[config.mk]
export PLATFORM = asap7
export DESIGN_NAME = flash_op_sequencer_flat
export DESIGN_NICKNAME = d
export VERILOG_FILES = /design/src/rtl/flash_op_sequencer_if.sv /design/src/rtl/flash_op_sequencer.sv /design/src/flat_wrapper.sv
export SDC_FILE = /design/constraint.sdc
export NUM_CORES = 1
export LEC_CHECK = 0
export BUFFER_PORTS_ARGS = -buffer_cell BUFx4_ASAP7_75t_R
export CELL_PAD_IN_SITES_DETAIL_PLACEMENT = 1
export CELL_PAD_IN_SITES_GLOBAL_PLACEMENT = 1
export CORE_MARGIN = 1
export CORE_UTILIZATION = 51
export CORNER = TC
export CTS_BUF_LIST = BUFx4_ASAP7_75t_R BUFx8_ASAP7_75t_R
export DETAILED_ROUTE_END_ITERATION = 7
export PLACE_DENSITY = 0.95
export RECOVER_POWER = 100
export SYNTH_ARGS = -nofsm -noshare
export SYNTH_HDL_FRONTEND = slang
export SYNTH_SLANG_ARGS = --single-unit
[constraint.sdc]
# times in ps, capacitances in fF
create_clock -name clock_100 -period 625 [get_ports clock_100]
set_input_delay 125 -clock clock_100 [delete_from_list [all_inputs] [get_ports clock_100]]
set_output_delay 125 -clock clock_100 [all_outputs]
set_load 2 [all_outputs]
[src/rtl/flash_op_sequencer_if.sv]
// flash_op_sequencer_if
//   Groups the controller-side request/data signals and the translator-side
//   bus-mode outputs of the flash operation sequencer into one bundle.
//   master : the SSD controller / translator side (drives requests, R/B, data)
//   slave  : the sequencer itself
// Signals
//   start, op[1:0], die_sel, col_addr[15:0], row_addr[23:0] : operation request
//   rb1_ctrl, rb2_ctrl                                        : die ready/busy (1 = ready)
//   wdata_valid, wdata[7:0], wdata_ready                      : program data stream
//   rdata_ready, rdata_strobe                                 : read data stream
//   cmd_mode[2:0], ce, dq_out[7:0]                            : translator bus controls
//   busy, done, timeout                                       : operation status
interface flash_op_sequencer_if;
  logic        start;
  logic [1:0]  op;
  logic        die_sel;
  logic [15:0] col_addr;
  logic [23:0] row_addr;
  logic        rb1_ctrl;
  logic        rb2_ctrl;
  logic        wdata_valid;
  logic [7:0]  wdata;
  logic        rdata_ready;
  logic [2:0]  cmd_mode;
  logic        ce;
  logic [7:0]  dq_out;
  logic        wdata_ready;
  logic        rdata_strobe;
  logic        busy;
  logic        done;
  logic        timeout;

  modport master (
    output start, op, die_sel, col_addr, row_addr, rb1_ctrl, rb2_ctrl,
           wdata_valid, wdata, rdata_ready,
    input  cmd_mode, ce, dq_out, wdata_ready, rdata_strobe, busy, done, timeout
  );

  modport slave (
    input  start, op, die_sel, col_addr, row_addr, rb1_ctrl, rb2_ctrl,
           wdata_valid, wdata, rdata_ready,
    output cmd_mode, ce, dq_out, wdata_ready, rdata_strobe, busy, done, timeout
  );
endinterface

[src/rtl/flash_op_sequencer.sv]
// flash_op_sequencer
//   Runs one NAND operation (RESET, READ PAGE, PROGRAM PAGE, ERASE BLOCK) by
//   emitting one bus-mode code per cycle, plus die select and command/address/
//   data bytes, towards the flash command translator. Waits on the selected
//   die's ready/busy line and streams page data with simple handshakes.
//   Every output is a register: the values seen in a cycle were decided at the
//   clock edge that began it, so data handshakes report the byte taken at the
//   previous edge.
// Ports
//   clock_100 : system clock, rising edge
//   rst       : synchronous active-high reset
//   bus       : flash_op_sequencer_if.slave (request, R/B, data streams, outputs)
module flash_op_sequencer #(
  parameter int PAGE_BYTES     = 2048,
  parameter int TWB_CYCLES     = 10,
  parameter int TIMEOUT_CYCLES = 400000,
  parameter int CNT_W          = 12
) (
  input logic                  clock_100,
  input logic                  rst,
  flash_op_sequencer_if.slave  bus
);

  localparam int WAIT_W = $clog2(TIMEOUT_CYCLES + 1);
  localparam logic [WAIT_W-1:0] TWB_LAST  = WAIT_W'(TWB_CYCLES - 1);
  localparam logic [WAIT_W-1:0] TO_LAST   = WAIT_W'(TIMEOUT_CYCLES - 1);
  localparam logic [CNT_W-1:0]  BYTE_LAST = CNT_W'(PAGE_BYTES - 1);

  localparam logic [2:0] MODE_STANDBY = 3'd0;
  localparam logic [2:0] MODE_IDLE    = 3'd1;
  localparam logic [2:0] MODE_CMD     = 3'd3;
  localparam logic [2:0] MODE_ADDR    = 3'd4;
  localparam logic [2:0] MODE_DIN     = 3'd5;
  localparam logic [2:0] MODE_DOUT    = 3'd6;

  typedef enum logic [1:0] {OP_RESET, OP_READ, OP_PROGRAM, OP_ERASE} op_t;

  typedef enum logic [3:0] {
    ST_IDLE, ST_CMD1, ST_ADDR, ST_DIN, ST_CMD2,
    ST_WAIT_WB, ST_WAIT_RB, ST_DOUT, ST_DONE
  } state_t;

  state_t            r_state;
  op_t               r_op;
  logic              r_dieSel;
  logic [15:0]       r_colAddr;
  logic [23:0]       r_rowAddr;
  logic              r_gap;
  logic [2:0]        r_addrIdx;
  logic [CNT_W-1:0]  r_byteCnt;
  logic              r_pageDone;
  logic [WAIT_W-1:0] r_waitCnt;

  logic w_rbReady;
  logic w_lastByte;
  logic w_lastAddr;

  function automatic logic [7:0] cmd1Byte(input op_t op);
    case (op)
      OP_RESET:   cmd1Byte = 8'hFF;
      OP_READ:    cmd1Byte = 8'h00;
      OP_PROGRAM: cmd1Byte = 8'h80;
      default:    cmd1Byte = 8'h60;
    endcase
  endfunction

  function automatic logic [7:0] cmd2Byte(input op_t op);
    case (op)
      OP_READ:    cmd2Byte = 8'h30;
      OP_PROGRAM: cmd2Byte = 8'h10;
      default:    cmd2Byte = 8'hD0;
    endcase
  endfunction

  // Address byte order: col low, col high, row low, row mid, row high.
  // ERASE starts at index 2 so it only sends the row bytes.
  function automatic logic [7:0] addrByte(input logic [2:0] idx,
                                          input logic [15:0] col,
                                          input logic [23:0] row);
    case (idx)
      3'd0:    addrByte = col[7:0];
      3'd1:    addrByte = col[15:8];
      3'd2:    addrByte = row[7:0];
      3'd3:    addrByte = row[15:8];
      default: addrByte = row[23:16];
    endcase
  endfunction

  // Only the selected die's ready/busy line is ever looked at.
  assign w_rbReady  = r_dieSel ? bus.rb2_ctrl : bus.rb1_ctrl;
  assign w_lastByte = (r_byteCnt == BYTE_LAST);
  assign w_lastAddr = (r_addrIdx == 3'd4);

  // Single FSM register block. Each branch decides the next state together
  // with the bus outputs for the coming cycle; command/address bytes use
  // r_gap to insert the bus_idle cycle after each byte. The byte counter
  // stops at PAGE_BYTES-1 and r_pageDone marks the final accepted byte, so
  // it never wraps.
  always_ff @(posedge clock_100) begin
    if (rst) begin
      r_state          <= ST_IDLE;
      r_op             <= OP_RESET;
      r_dieSel         <= 1'b0;
      r_colAddr        <= '0;
      r_rowAddr        <= '0;
      r_gap            <= 1'b0;
      r_addrIdx        <= '0;
      r_byteCnt        <= '0;
      r_pageDone       <= 1'b0;
      r_waitCnt        <= '0;
      bus.cmd_mode     <= MODE_STANDBY;
      bus.ce           <= 1'b1;
      bus.dq_out       <= '0;
      bus.wdata_ready  <= 1'b0;
      bus.rdata_strobe <= 1'b0;
      bus.busy         <= 1'b0;
      bus.done         <= 1'b0;
      bus.timeout      <= 1'b0;
    end else begin
      bus.cmd_mode     <= MODE_IDLE;
      bus.dq_out       <= '0;
      bus.wdata_ready  <= 1'b0;
      bus.rdata_strobe <= 1'b0;
      bus.done         <= 1'b0;
      bus.timeout      <= 1'b0;
      case (r_state)
        ST_IDLE: begin
          bus.cmd_mode <= MODE_STANDBY;
          if (bus.start) begin
            r_op         <= op_t'(bus.op);
            r_dieSel     <= bus.die_sel;
            r_colAddr    <= bus.col_addr;
            r_rowAddr    <= bus.row_addr;
            r_gap        <= 1'b0;
            r_addrIdx    <= '0;
            r_byteCnt    <= '0;
            r_pageDone   <= 1'b0;
            r_waitCnt    <= '0;
            bus.busy     <= 1'b1;
            bus.ce       <= !bus.die_sel;
            bus.cmd_mode <= MODE_CMD;
            bus.dq_out   <= cmd1Byte(op_t'(bus.op));
            r_state      <= ST_CMD1;
          end
        end
        ST_CMD1: begin
          if (!r_gap) begin
            r_gap <= 1'b1;
          end else begin
            r_gap <= 1'b0;
            if (r_op == OP_RESET) begin
              r_waitCnt <= '0;
              r_state   <= ST_WAIT_WB;
            end else begin
              r_addrIdx    <= (r_op == OP_ERASE) ? 3'd2 : 3'd0;
              bus.cmd_mode <= MODE_ADDR;
              bus.dq_out   <= (r_op == OP_ERASE) ? r_rowAddr[7:0] : r_colAddr[7:0];
              r_state      <= ST_ADDR;
            end
          end
        end
        ST_ADDR: begin
          if (!r_gap) begin
            r_gap <= 1'b1;
          end else if (!w_lastAddr) begin
            r_gap        <= 1'b0;
            r_addrIdx    <= r_addrIdx + 3'd1;
            bus.cmd_mode <= MODE_ADDR;
            bus.dq_out   <= addrByte(r_addrIdx + 3'd1, r_colAddr, r_rowAddr);
          end else begin
            r_gap <= 1'b0;
            if (r_op == OP_PROGRAM) begin
              r_state <= ST_DIN;
              if (bus.wdata_valid) begin
                bus.cmd_mode    <= MODE_DIN;
                bus.dq_out      <= bus.wdata;
                bus.wdata_ready <= 1'b1;
                if (w_lastByte) r_pageDone <= 1'b1;
                else            r_byteCnt  <= r_byteCnt + 1'b1;
              end
            end else begin
              bus.cmd_mode <= MODE_CMD;
              bus.dq_out   <= cmd2Byte(r_op);
              r_state      <= ST_CMD2;
            end
          end
        end
        ST_DIN: begin
          if (r_pageDone) begin
            bus.cmd_mode <= MODE_CMD;
            bus.dq_out   <= cmd2Byte(r_op);
            r_state      <= ST_CMD2;
          end else if (bus.wdata_valid) begin
            bus.cmd_mode    <= MODE_DIN;
            bus.dq_out      <= bus.wdata;
            bus.wdata_ready <= 1'b1;
            if (w_lastByte) r_pageDone <= 1'b1;
            else            r_byteCnt  <= r_byteCnt + 1'b1;
          end
        end
        ST_CMD2: begin
          if (!r_gap) begin
            r_gap <= 1'b1;
          end else begin
            r_gap     <= 1'b0;
            r_waitCnt <= '0;
            r_state   <= ST_WAIT_WB;
          end
        end
        ST_WAIT_WB: begin
          if (r_waitCnt == TWB_LAST) begin
            r_waitCnt <= '0;
            r_state   <= ST_WAIT_RB;
          end else begin
            r_waitCnt <= r_waitCnt + 1'b1;
          end
        end
        ST_WAIT_RB: begin
          if (w_rbReady) begin
            if (r_op == OP_READ) begin
              r_state <= ST_DOUT;
              if (bus.rdata_ready) begin
                bus.cmd_mode     <= MODE_DOUT;
                bus.rdata_strobe <= 1'b1;
                if (w_lastByte) r_pageDone <= 1'b1;
                else            r_byteCnt  <= r_byteCnt + 1'b1;
              end
            end else begin
              bus.done <= 1'b1;
              r_state  <= ST_DONE;
            end
          end else if (r_waitCnt == TO_LAST) begin
            r_waitCnt   <= r_waitCnt + 1'b1;
            bus.done    <= 1'b1;
            bus.timeout <= 1'b1;
            r_state     <= ST_DONE;
          end else begin
            r_waitCnt <= r_waitCnt + 1'b1;
          end
        end
        ST_DOUT: begin
          if (r_pageDone) begin
            bus.done <= 1'b1;
            r_state  <= ST_DONE;
          end else if (bus.rdata_ready) begin
            bus.cmd_mode     <= MODE_DOUT;
            bus.rdata_strobe <= 1'b1;
            if (w_lastByte) r_pageDone <= 1'b1;
            else            r_byteCnt  <= r_byteCnt + 1'b1;
          end
        end
        ST_DONE: begin
          bus.cmd_mode <= MODE_STANDBY;
          bus.ce       <= 1'b1;
          bus.busy     <= 1'b0;
          r_state      <= ST_IDLE;
        end
        default: begin
          bus.cmd_mode <= MODE_STANDBY;
          bus.busy     <= 1'b0;
          r_state      <= ST_IDLE;
        end
      endcase
    end
  end

endmodule

[src/flat_wrapper.sv]
// flat-port wrapper written by rule: the top's interface ports become plain ports
module flash_op_sequencer_flat 
#(
  parameter int PAGE_BYTES     = 2048,
  parameter int TWB_CYCLES     = 10,
  parameter int TIMEOUT_CYCLES = 400000,
  parameter int CNT_W          = 12
)
  (clock_100, rst, bus_start, bus_op, bus_die_sel, bus_col_addr, bus_row_addr, bus_rb1_ctrl, bus_rb2_ctrl, bus_wdata_valid, bus_wdata, bus_rdata_ready, bus_cmd_mode, bus_ce, bus_dq_out, bus_wdata_ready, bus_rdata_strobe, bus_busy, bus_done, bus_timeout);
  flash_op_sequencer_if bus_i ();
  input logic clock_100;
  input logic rst;
  input wire logic [$bits(bus_i.start)-1:0] bus_start;
  input wire logic [$bits(bus_i.op)-1:0] bus_op;
  input wire logic [$bits(bus_i.die_sel)-1:0] bus_die_sel;
  input wire logic [$bits(bus_i.col_addr)-1:0] bus_col_addr;
  input wire logic [$bits(bus_i.row_addr)-1:0] bus_row_addr;
  input wire logic [$bits(bus_i.rb1_ctrl)-1:0] bus_rb1_ctrl;
  input wire logic [$bits(bus_i.rb2_ctrl)-1:0] bus_rb2_ctrl;
  input wire logic [$bits(bus_i.wdata_valid)-1:0] bus_wdata_valid;
  input wire logic [$bits(bus_i.wdata)-1:0] bus_wdata;
  input wire logic [$bits(bus_i.rdata_ready)-1:0] bus_rdata_ready;
  output wire logic [$bits(bus_i.cmd_mode)-1:0] bus_cmd_mode;
  output wire logic [$bits(bus_i.ce)-1:0] bus_ce;
  output wire logic [$bits(bus_i.dq_out)-1:0] bus_dq_out;
  output wire logic [$bits(bus_i.wdata_ready)-1:0] bus_wdata_ready;
  output wire logic [$bits(bus_i.rdata_strobe)-1:0] bus_rdata_strobe;
  output wire logic [$bits(bus_i.busy)-1:0] bus_busy;
  output wire logic [$bits(bus_i.done)-1:0] bus_done;
  output wire logic [$bits(bus_i.timeout)-1:0] bus_timeout;
  assign bus_i.start = bus_start;
  assign bus_i.op = bus_op;
  assign bus_i.die_sel = bus_die_sel;
  assign bus_i.col_addr = bus_col_addr;
  assign bus_i.row_addr = bus_row_addr;
  assign bus_i.rb1_ctrl = bus_rb1_ctrl;
  assign bus_i.rb2_ctrl = bus_rb2_ctrl;
  assign bus_i.wdata_valid = bus_wdata_valid;
  assign bus_i.wdata = bus_wdata;
  assign bus_i.rdata_ready = bus_rdata_ready;
  assign bus_cmd_mode = bus_i.cmd_mode;
  assign bus_ce = bus_i.ce;
  assign bus_dq_out = bus_i.dq_out;
  assign bus_wdata_ready = bus_i.wdata_ready;
  assign bus_rdata_strobe = bus_i.rdata_strobe;
  assign bus_busy = bus_i.busy;
  assign bus_done = bus_i.done;
  assign bus_timeout = bus_i.timeout;
  flash_op_sequencer #(.PAGE_BYTES(PAGE_BYTES), .TWB_CYCLES(TWB_CYCLES), .TIMEOUT_CYCLES(TIMEOUT_CYCLES), .CNT_W(CNT_W)) u_core (.clock_100(clock_100), .rst(rst), .bus(bus_i));
endmodule
==> run_results.csv, run 1 <==
group,metric,value,unit
status,status,"finished clean",
yosys,yosysTopAreaCell,"DFFHQNx1",
sta,tns,0,ps
finish,multi_input_area,48.7,um^2
hold_path,min_path_type,"register to register",
worst_setup_path,critPathBufInv,1,
hold_path,hold_end,"u_core.r_dieSel",
clock_tree,cts.htree.levels,3,
worst_setup_path,worstPathMaxFanout,67,
worst_setup_path,reg2reg_depth,5,
grt,gr-usage-all-layers,10.6,%
sta,fin_skew,5.95,ps
finish,fin_nets,774,
clock_tree,clock-sinks,100,
placement,dp.final_hpwl,1470,um
yosys,syn-num-nets,731,
yosys,ys_seq_elements,100,
floorplanning,core_area,162,um^2
clock_tree,path_clk_slew,32,ps
yosys,syn_avg_cell_area,0.125,um^2
finish,seq_area,29.2,um^2
drt,ant_nets,0,
sta,finalHoldViolCount,0,
finish,diodes,0,
floorplanning,initial_core_util,51.8,%
clock_tree,cts_tree,"done",
clock_tree,numCtsBuffers,9,
grt,grt_max_degree,68,
drt,routed_wl,1950,um
worst_setup_path,crit_path_cell_trace,"AND4x1 -> NAND2x1 -> BUFx2 -> OR2x2 -> OA211x2",
grt,grt_pass1_wl,3070,um
worst_setup_path,worst_ep_arrival_time,549,ps
sta,rsz0062_at_grt,"no",
sta,tightest_slew,305,ps
job,cap_violations,0,
sta,maxSlewViolCount,0,
placement,gp_congestion,0.552,
yosys,yosysMostFrequentCell,"DFFHQNx1",
yosys,yosysTopAreaCellShare,34.7,%
drt,m3_length,1000,um
finish,drive_gt1_share,36.6,%
pwr,peakVddDrop,0.00181,V
yosys,synthArstFlopShare,0,%
clock_tree,cts_max_path_buffers,2,
drt,vias,6564,
clock_tree,insertion_delay,70,ps
sta,setup_viol,0,
yosys,ys_seq_area_share,34.7,%
pwr,power,0.676,mW
yosys,synth_common_cells,"DFFHQNx1, INVx1, NAND2x1",
finish,syn_to_final_growth,11.4,%
pwr,power_per_cell_area,7210,nW/um^2
drt,wire_per_inst,2.39,um
worst_setup_path,crit_path_end_kind,"register",
yosys,synth_area_leaders,"DFFHQNx1, OA211x2, NAND2x1",
worst_setup_path,worstPathRequired,682,ps
yosys,synth_flop_cell,"DFFHQNx1",
drt,drt-initial-drc-count,155,
worst_setup_path,slowest_stage,"BUFx2",
worst_setup_path,r2r-end,"u_core.r_rowAddr[0]",
worst_setup_path,ff2ff_setup_slack,133,ps
clock_tree,cts-root-buf,"BUFx4",
clock_tree,cts_hold_buf,0,
worst_setup_path,worstReg2RegStart,"u_core.r_state[3]",
sta,fin_crit_sh,78.7,%
hold_path,hold_depth,1,
drt,routed-wl-m4,181,um
sta,clock.fmax,2.03,GHz
clock_tree,post-cts-setup-buffer-count,0,
worst_setup_path,critPathTopFamily,"simple AND/OR/NAND/NOR gates",
floorplanning,num_rows,47,
hold_path,hp-start,"u_core.r_dieSel",
floorplanning,dieArea,220,um^2
floorplanning,pin_count,75,
drt,vias_per_cell,8.05,
clock_tree,cts_resized,0,
finish,fill_cells,1189,
grt,grt_pass1_vias,6222,
drt,drt-m2-wl,692,um
yosys,netlist_instances,673,
drt,drc,0,
yosys,syn_area,84.1,um^2
pwr,p_leak,84.0,nW
worst_setup_path,crit_path_start_kind,"register",
sta,slew_headroom,4.59,%
sta,min_period,492,ps
yosys,yosysUniqueCellTypes,41,
yosys,yosys_warnings,1,
worst_setup_path,path_class,"register to register",
floorplanning,die_w,14.8,um
grt,grt-ovfl-total,0,
drt,top_layer_used,"M5",
floorplanning,die_y,14.8,um
placement,port-buffer-count,74,
drt,drt-pass1-iter-count,4,
worst_setup_path,slowest_delay,131,ps
-- how the worst max path moves through the flow --
stage	start	endpoint	slack, ps	cells past startpoint
floorplan	bus_start	u_core.r_byteCnt[2]	255	8
global placement	u_core.r_state[1]	u_core.r_waitCnt[1]	189	6
detailed placement	u_core.r_state[1]	u_core.r_waitCnt[6]	174	6
CTS	u_core.r_state[1]	u_core.r_waitCnt[6]	167	6
global route	u_core.r_state[3]	u_core.r_rowAddr[10]	132	5
finish	u_core.r_state[3]	u_core.r_rowAddr[0]	133	5
-- final cells by class --
cell class / count / area share, %
Sequential cell: 100 / 31.1
Timing Repair Buffer: 79 / 8.48
Clock buffer: 9 / 0.981
Tap cell: 94 / 2.93
Multi-Input combinational cell: 463 / 51.9
Inverter: 63 / 2.94
Clock inverter: 7 / 1.60
-- cell families after synthesis --
family | Yosys count | synth area share, %
and+or+nand+nor | 244 | 26.8
AOI/OAI and AO/OA | 211 | 29.5
buffers and inverters | 110 | 7.50
DFF | 100 | 34.7
xor gates and xnor gates | 7 | 1.33
adders and majority gates | 1 | 0.156
-- flip-flops by register name (all words and copies together), names as in the netlist --
| register | count |
|---|---|
| u_core.r_rowAddr | 24 |
| u_core.r_waitCnt | 19 |
| u_core.r_colAddr | 16 |
| u_core.r_byteCnt | 12 |
| u_core.bus.dq_out | 8 |
| u_core.r_state | 4 |
| u_core.bus.cmd_mode | 3 |
| u_core.r_addrIdx | 3 |
| u_core.r_op | 2 |
| u_core.bus.busy | 1 |
| u_core.bus.ce | 1 |
| u_core.bus.done | 1 |
| u_core.bus.rdata_strobe | 1 |
| u_core.bus.timeout | 1 |
| u_core.bus.wdata_ready | 1 |
| u_core.r_dieSel | 1 |
| u_core.r_gap | 1 |
| u_core.r_pageDone | 1 |
-- stage by stage --
stage	hold slack [ps]	setup WS [ps]	cell area, um^2	cells	util [%]
after floorplan	59.6	255	84.1	673	-
after global placement	61.8	189	91.4	799	56.3
after detailed placement	63.9	174	91.4	799	56.3
after CTS	63.3	167	93.8	815	57.7
after global routing	67.2	132	93.7	815	57.7
final	62.3	133	93.7	815	57.7
-- layer usage --
layer / vias up / track usage (%)
M4: 61 / 2.41
M6: 0 / 0
M7: - / 0
M5: 0 / 3.45
M2: 3603 / 23.3
M3: 394 / 22.1
M1: 2506 / -
-- where the power goes --
group	internal (mW)	switching (mW)	total [mW]
Clock	0.0329	0.0724	0.105
Sequential	0.244	0.0340	0.278
Combinational	0.134	0.158	0.293
-- cells in the final DEF, fill, tap and decap left out, drive strengths merged, types with 2 or more instances in the layout --
master   count
DFFHQN     100
BUF         88
INV         66
NAND2       62
OA211       61
OA21        35
AO21        34
AND2        32
OR3         31
AND3        29
NOR2        26
OAI21       25
AND4        18
OR2         17
OR4         16
AOI21       10
AOI211       9
AO221        9
OAI22        8
AO32         7
OR5          7
XOR2         5
OA222        4
CKINVDC      4
AND5         4
OA22         3
XNOR2        2
OA31         2
AO22         2
-- worst reg2reg max path: cells and delay by family, from the launching register on --
family | cells | stage delay (ps)
buffers and inverters | 1 | 132
AND/OR/NAND/NOR | 3 | 221
AO/OA/AOI/OAI | 1 | 27
flip-flops | 1 | 100
No activity file was read; power rests on OpenSTA's default activity.
==> run 2: changes to the inputs <==
- CORE_UTILIZATION: 51 -> 43
- PLACE_DENSITY: 0.95 -> 0.89
- clock period: 625 -> 440 ps (I/O delays scaled with it)
==> run 2 against run 1 <==
  * Setup slack worse by 88 ps
  * Worst hold slack got worse by 14 ps
  * Register-to-register slack worse by 88 ps
  * Routed wire length rose by 2.3%
  * Sequential power increased by 41%
  * Largest power group unchanged
  * Highest routed layer unchanged
==> run_results.csv, run 2 (same netlist as run 1, synthesis figures left out) <==
group,metric,value,unit
finish,layout_commonest_cell,"DFFHQNx1",
clock_tree,cts_hold_buf,0,
worst_setup_path,worstPathRequired,508,ps
clock_tree,cts_tree,"done",
finish,largest_reg_flops,24,
sta,clock.fmax,2.53,GHz
drt,ant_nets,0,
finish,fin_nets,784,
worst_setup_path,slowest_delay,77,ps
finish,syn_to_final_growth,12.4,%
pwr,p_leak,85.4,nW
worst_setup_path,path_class,"register to register",
floorplanning,dieArea,256,um^2
clock_tree,cts-root-buf,"BUFx4",
grt,grt_pass1_wl,3190,um
grt,grt_util_m2,23.3,%
grt,grt_pass1_vias,6215,
sta,slew_headroom,53.9,%
sta,rsz0062_at_grt,"no",
clock_tree,path_clk_slew,33,ps
drt,vias_per_cell,7.86,
floorplanning,pin_count,75,
placement,placed_area,92.5,um^2
drt,routed_wl,1990,um
sta,worst_slack,45.2,ps
worst_setup_path,worstPathMaxFanout,36,
placement,dp.final_hpwl,1510,um
finish,drive_gt1_share,37.3,%
job,cap_violations,0,
clock_tree,post-cts-setup-buffer-count,0,
floorplanning,die_w,16.0,um
worst_setup_path,crit_path_cell_trace,"BUFx2 -> AND4x1 -> NAND2x1 -> BUFx2 -> OR2x2 -> OA211x2",
sta,fin_skew,6.32,ps
clock_tree,insertion_delay,70,ps
worst_setup_path,path_common_cell,"BUFx2",
clock_tree,cts_max_path_buffers,2,
sta,tightest_slew,148,ps
sta,tns,0,ps
grt,gr-usage-all-layers,9.47,%
hold_path,min_path_type,"input port to register",
worst_setup_path,crit_path_end_kind,"register",
grt,grt_max_degree,37,
floorplanning,die_y,16.0,um
clock_tree,cts_resized,0,
placement,port-buffer-count,74,
sta,fin_crit_sh,89.7,%
worst_setup_path,crit_path_start_kind,"register",
sta,timing.hold.ws,48.5,ps
drt,wire_per_inst,2.39,um
clock_tree,numCtsBuffers,9,
placement,gp_congestion,0.598,
floorplanning,initial_core_util,43.9,%
finish,final_cell_mix,"DFFHQNx1, BUFx4, INVx1",
clock_tree,clock-sinks,100,
finish,regMostFlops,"u_core.r_rowAddr",
sta,min_period,395,ps
sta,setup_viol,0,
drt,drt-pass1-iter-count,5,
placement,pre_cts_slack,78.2,ps
pwr,power_per_cell_area,10300,nW/um^2
worst_setup_path,slowest_stage,"BUFx2",
grt,gr-usage-m4,2.62,%
grt,top_usage_layer,"M2",
drt,vias,6545,
status,status,"finished clean",
finish,design_area,94.6,um^2
pwr,peakVddDrop,0.00296,V
finish,reg_top3,"u_core.r_rowAddr: 24 flops, u_core.r_waitCnt: 19 flops, u_core.r_colAddr: 16 flops",
floorplanning,num_rows,51,
grt,grt-ovfl-total,0,
sta,maxSlewViolCount,0,
drt,drt-initial-drc-count,266,
drt,drc,0,
worst_setup_path,worst_ep_arrival_time,462,ps
sta,finalHoldViolCount,0,
finish,diodes,0,
floorplanning,core_area,192,um^2
clock_tree,cts.htree.levels,3,
grt,grt_util_m3,17.9,%
==> run 2: worst max-delay path, delay by kind of cell, from the launching register on <==
| family | cells | cell delay (ps) |
|---|---|---|
| DFF | 1 | 73 |
| and+or+nand+nor | 3 | 139 |
| buffers and inverters | 2 | 132 |
| AOI/OAI and AO/OA | 1 | 36 |
==> run 2: per-stage QoR <==
stage | utilization, % | total power [mW] | cells
after floorplan | - | 0.757 | 673
after global placement | 48.2 | 0.816 | 817
after detailed placement | 48.2 | 0.823 | 817
after CTS | 49.4 | 0.972 | 833
after global routing | 49.3 | 1.00 | 833
final | 49.3 | 0.970 | 833
==> run 2: power by group <==
part / leakage [nW] / total, mW / internal [mW] / switching (mW)
logic: 61.0 / 0.421 / 0.190 / 0.231
registers: 22.2 / 0.391 / 0.346 / 0.0448
clock network: 2.10 / 0.158 / 0.0489 / 0.109
total: 85.4 / 0.970 / 0.585 / 0.385
==> run 2: final cells by class <==
class / instances / area, um^2
Fill cell: 1283 / 97.3
Inverter: 63 / 2.76
Clock buffer: 9 / 0.919
Sequential cell: 100 / 29.2
Timing Repair Buffer: 89 / 8.70
Multi-Input combinational cell: 463 / 48.6
Clock inverter: 7 / 1.40
Tap cell: 102 / 2.97
==> run 2: path summary, 6_finish.rpt <==
kind | cells past startpoint | end | slack [ps] | from
hold / removal | 3 | u_core.bus.rdata_strobe | 49 | bus_rdata_ready
setup reg to reg | 6 | u_core.r_rowAddr[4] | 45 | u_core.r_state[0]
setup / recovery | 6 | u_core.r_rowAddr[4] | 45 | u_core.r_state[0]
hold reg to reg | 1 | u_core.r_state[2] | 62 | u_core.r_state[2]
==> run 2: layer usage <==
| metal | vias to the layer above | wire length (um) |
|---|---|---|
| M1 | 2526 | - |
| M2 | 3535 | 820 |
| M3 | 427 | 925 |
| M4 | 57 | 189 |
| M5 | 0 | 55 |
| M6 | 0 | 0 |
| M7 | - | 0 |
==> run 3: changes to the inputs <==
- CAP_MARGIN: not set -> 20
- CELL_PAD_IN_SITES_DETAIL_PLACEMENT: 1 -> not set
- CELL_PAD_IN_SITES_GLOBAL_PLACEMENT: 1 -> not set
- CORE_UTILIZATION: 43 -> 55
- CTS_CLUSTER_DIAMETER: not set -> 8
==> run 3 against run 2 <==
  * Die area down 19%
  * Sequential share of layout area up 0.37 points
  * Count of clock-buffer cells in the layout up 1
  * Maximum frequency up 6.9%
  * Highest routed layer is now M6
  * Via count down 0.21%
  * Sequential power about the same
  * Sequential cell count unchanged
  * Critical endpoint is now u_core.r_byteCnt[10]
  * Largest power group unchanged
  * Register-to-register slack better by 26 ps
==> run_results.csv, run 3 (same netlist as run 1, synthesis figures left out) <==
group,metric,value,unit
pwr,swShare,37.9,%
finish,fill_cells,741,
worst_setup_path,slowest_stage,"OR4x1",
placement,dp.final_hpwl,1340,um
hold_path,hp-start,"bus_die_sel",
placement,port-buffer-count,74,
drt,routed-wl-m4,195,um
grt,gr-usage-all-layers,10.3,%
pwr,seq_power_share,41.4,%
floorplanning,pin_count,75,
finish,layout_commonest_cell,"DFFHQNx1",
clock_tree,numCtsBuffers,9,
sta,slew_headroom,51.8,%
finish,syn_to_final_growth,11.1,%
clock_tree,cts_hold_buf,0,
placement,placed_cells,805,
pwr,peakVddDrop,0.00274,V
sta,finalHoldViolCount,0,
placement,pre_cts_slack,81.4,ps
pwr,p_comb_share,44.5,%
grt,grt_max_degree,41,
sta,rsz0062_at_grt,"no",
pwr,power,0.941,mW
sta,setup_viol,0,
floorplanning,initial_core_util,56.2,%
status,status,"finished clean",
floorplanning,die_w,14.4,um
finish,drive_gt1_share,37.3,%
finish,multi_input_area,48.6,um^2
finish,diodes,0,
sta,min_period,369,ps
worst_setup_path,path_class,"register to register",
clock_tree,cts_tree,"done",
worst_setup_path,worstReg2RegStart,"u_core.r_op[1]",
clock_tree,cts_max_path_buffers,2,
finish,reg_top3,"u_core.r_rowAddr: 24 flops, u_core.r_waitCnt: 19 flops, u_core.r_colAddr: 16 flops",
floorplanning,core_area,150,um^2
drt,m3_length,844,um
worst_setup_path,worst_ep_arrival_time,424,ps
sta,maxSlewViolCount,0,
finish,fin_cells,820,
job,cap_violations,0,
drt,drt-m2-wl,634,um
sta,clock.fmax,2.71,GHz
grt,grt_pass1_vias,5951,
finish,regMostFlops,"u_core.r_rowAddr",
placement,gp_congestion,0.565,
drt,vias,6531,
grt,grt_pass1_wl,2820,um
drt,drt-initial-drc-count,194,
drt,vias_per_cell,7.96,
worst_setup_path,r2r-end,"u_core.r_byteCnt[10]",
clock_tree,path_clk_slew,29,ps
drt,drc,0,
worst_setup_path,slowest_delay,74,ps
worst_setup_path,worstPathRequired,495,ps
finish,largest_reg_flops,24,
worst_setup_path,crit_path_end_kind,"register",
hold_path,hold_depth,3,
sta,tightest_slew,154,ps
finish,seq_area,29.2,um^2
drt,top_layer_used,"M6",
worst_setup_path,critPathBufInv,1,
pwr,p_leak,85.3,nW
sta,worst_slack,70.8,ps
hold_path,hold_end,"u_core.r_dieSel",
floorplanning,die_y,14.4,um
drt,routed_wl,1750,um
clock_tree,cts-root-buf,"BUFx4",
clock_tree,clock-sinks,100,
pwr,power_switching,0.357,mW
clock_tree,post-cts-setup-buffer-count,0,
worst_setup_path,reg2reg_depth,6,
pwr,p_int,0.584,mW
clock_tree,insertion_delay,67,ps
worst_setup_path,worstPathMaxFanout,27,
drt,wire_per_inst,2.14,um
grt,grt-ovfl-total,0,
clock_tree,cts_resized,0,
sta,timing.hold.ws,53.2,ps
worst_setup_path,critPathTopFamily,"simple AND/OR/NAND/NOR gates",
worst_setup_path,crit_path_start_kind,"register",
sta,tns,0,ps
worst_setup_path,crit_path_cell_trace,"BUFx2 -> NAND2x1 -> OA31x2 -> OR4x1 -> NOR2x1 -> AO32x1",
drt,drt-pass1-iter-count,4,
drt,ant_nets,0,
worst_setup_path,ff2ff_setup_slack,71,ps
finish,fin_nets,784,
hold_path,min_path_type,"input port to register",
floorplanning,num_rows,45,
sta,fin_crit_sh,83.9,%
finish,final_cell_mix,"DFFHQNx1, BUFx4, INVx1",
floorplanning,dieArea,206,um^2
pwr,power_per_cell_area,10100,nW/um^2
sta,fin_skew,4.49,ps
clock_tree,cts.htree.levels,3,
pwr,p_clk_share,14.0,%
-- run 3: cell types whose count changed in the layout (fill, tap and decap cells not counted), sizes merged --
cell / before / now
CKINVDC: 3 / 0
INV: 67 / 68
BUF: 98 / 99
-- run 3: area by class of cell --
type | instances | share of cell area (%)
well taps | 90 | 2.81
clock buffers | 10 | 1.09
flip-flops and latches | 100 | 31.2
inverters | 63 | 2.95
clock inverters | 5 | 0.375
repair buffers | 89 | 9.50
multi-input cells | 463 | 52.1
-- run 3: power groups by stage --
stage | sequential [mW] | clock [mW] | combinational, mW
3_5_place_dp | 0.402 | 0 | 0.416
2_1_floorplan | 0.391 | 0 | 0.365
3_3_place_gp | 0.401 | 0 | 0.409
6_report | 0.390 | 0.132 | 0.419
4_1_cts | 0.389 | 0.133 | 0.417
5_1_grt | 0.392 | 0.142 | 0.435
-- run 3: worst reg2reg max path: cells and delay by family, from the launching register on --
family	cells	stage delay, ps
AOI/OAI and AO/OA	2	69
buffers and inverters	1	72
DFF	1	71
and+or+nand+nor	3	145
-- run 3: metal layers --
layer / up-vias / GRT usage, %
M1: 2525 / -
M2: 3450 / 24.1
M3: 481 / 19.6
M4: 71 / 2.63
M5: 4 / 3.89
M6: 0 / 0
M7: - / 0
-- run 3: how the worst max path moves through the flow --
stage	from	to	slack, ps	cells after the start
floorplan	u_core.r_state[1]	u_core.r_byteCnt[2]	103	8
global placement	u_core.r_waitCnt[0]	u_core.r_waitCnt[13]	86	6
detailed placement	u_core.r_waitCnt[4]	u_core.r_waitCnt[13]	81	6
CTS	u_core.r_waitCnt[4]	u_core.r_waitCnt[13]	80	6
global route	u_core.r_op[1]	u_core.r_byteCnt[3]	60	6
finish	u_core.r_op[1]	u_core.r_byteCnt[10]	71	6
-- run 3: through the flow --
step / utilization [%] / area, um^2
after floorplan: - / 84.1
after global placement: 61.6 / 92.2
after detailed placement: 61.6 / 92.2
after CTS: 62.5 / 93.5
after global routing: 62.5 / 93.4
final: 62.5 / 93.4
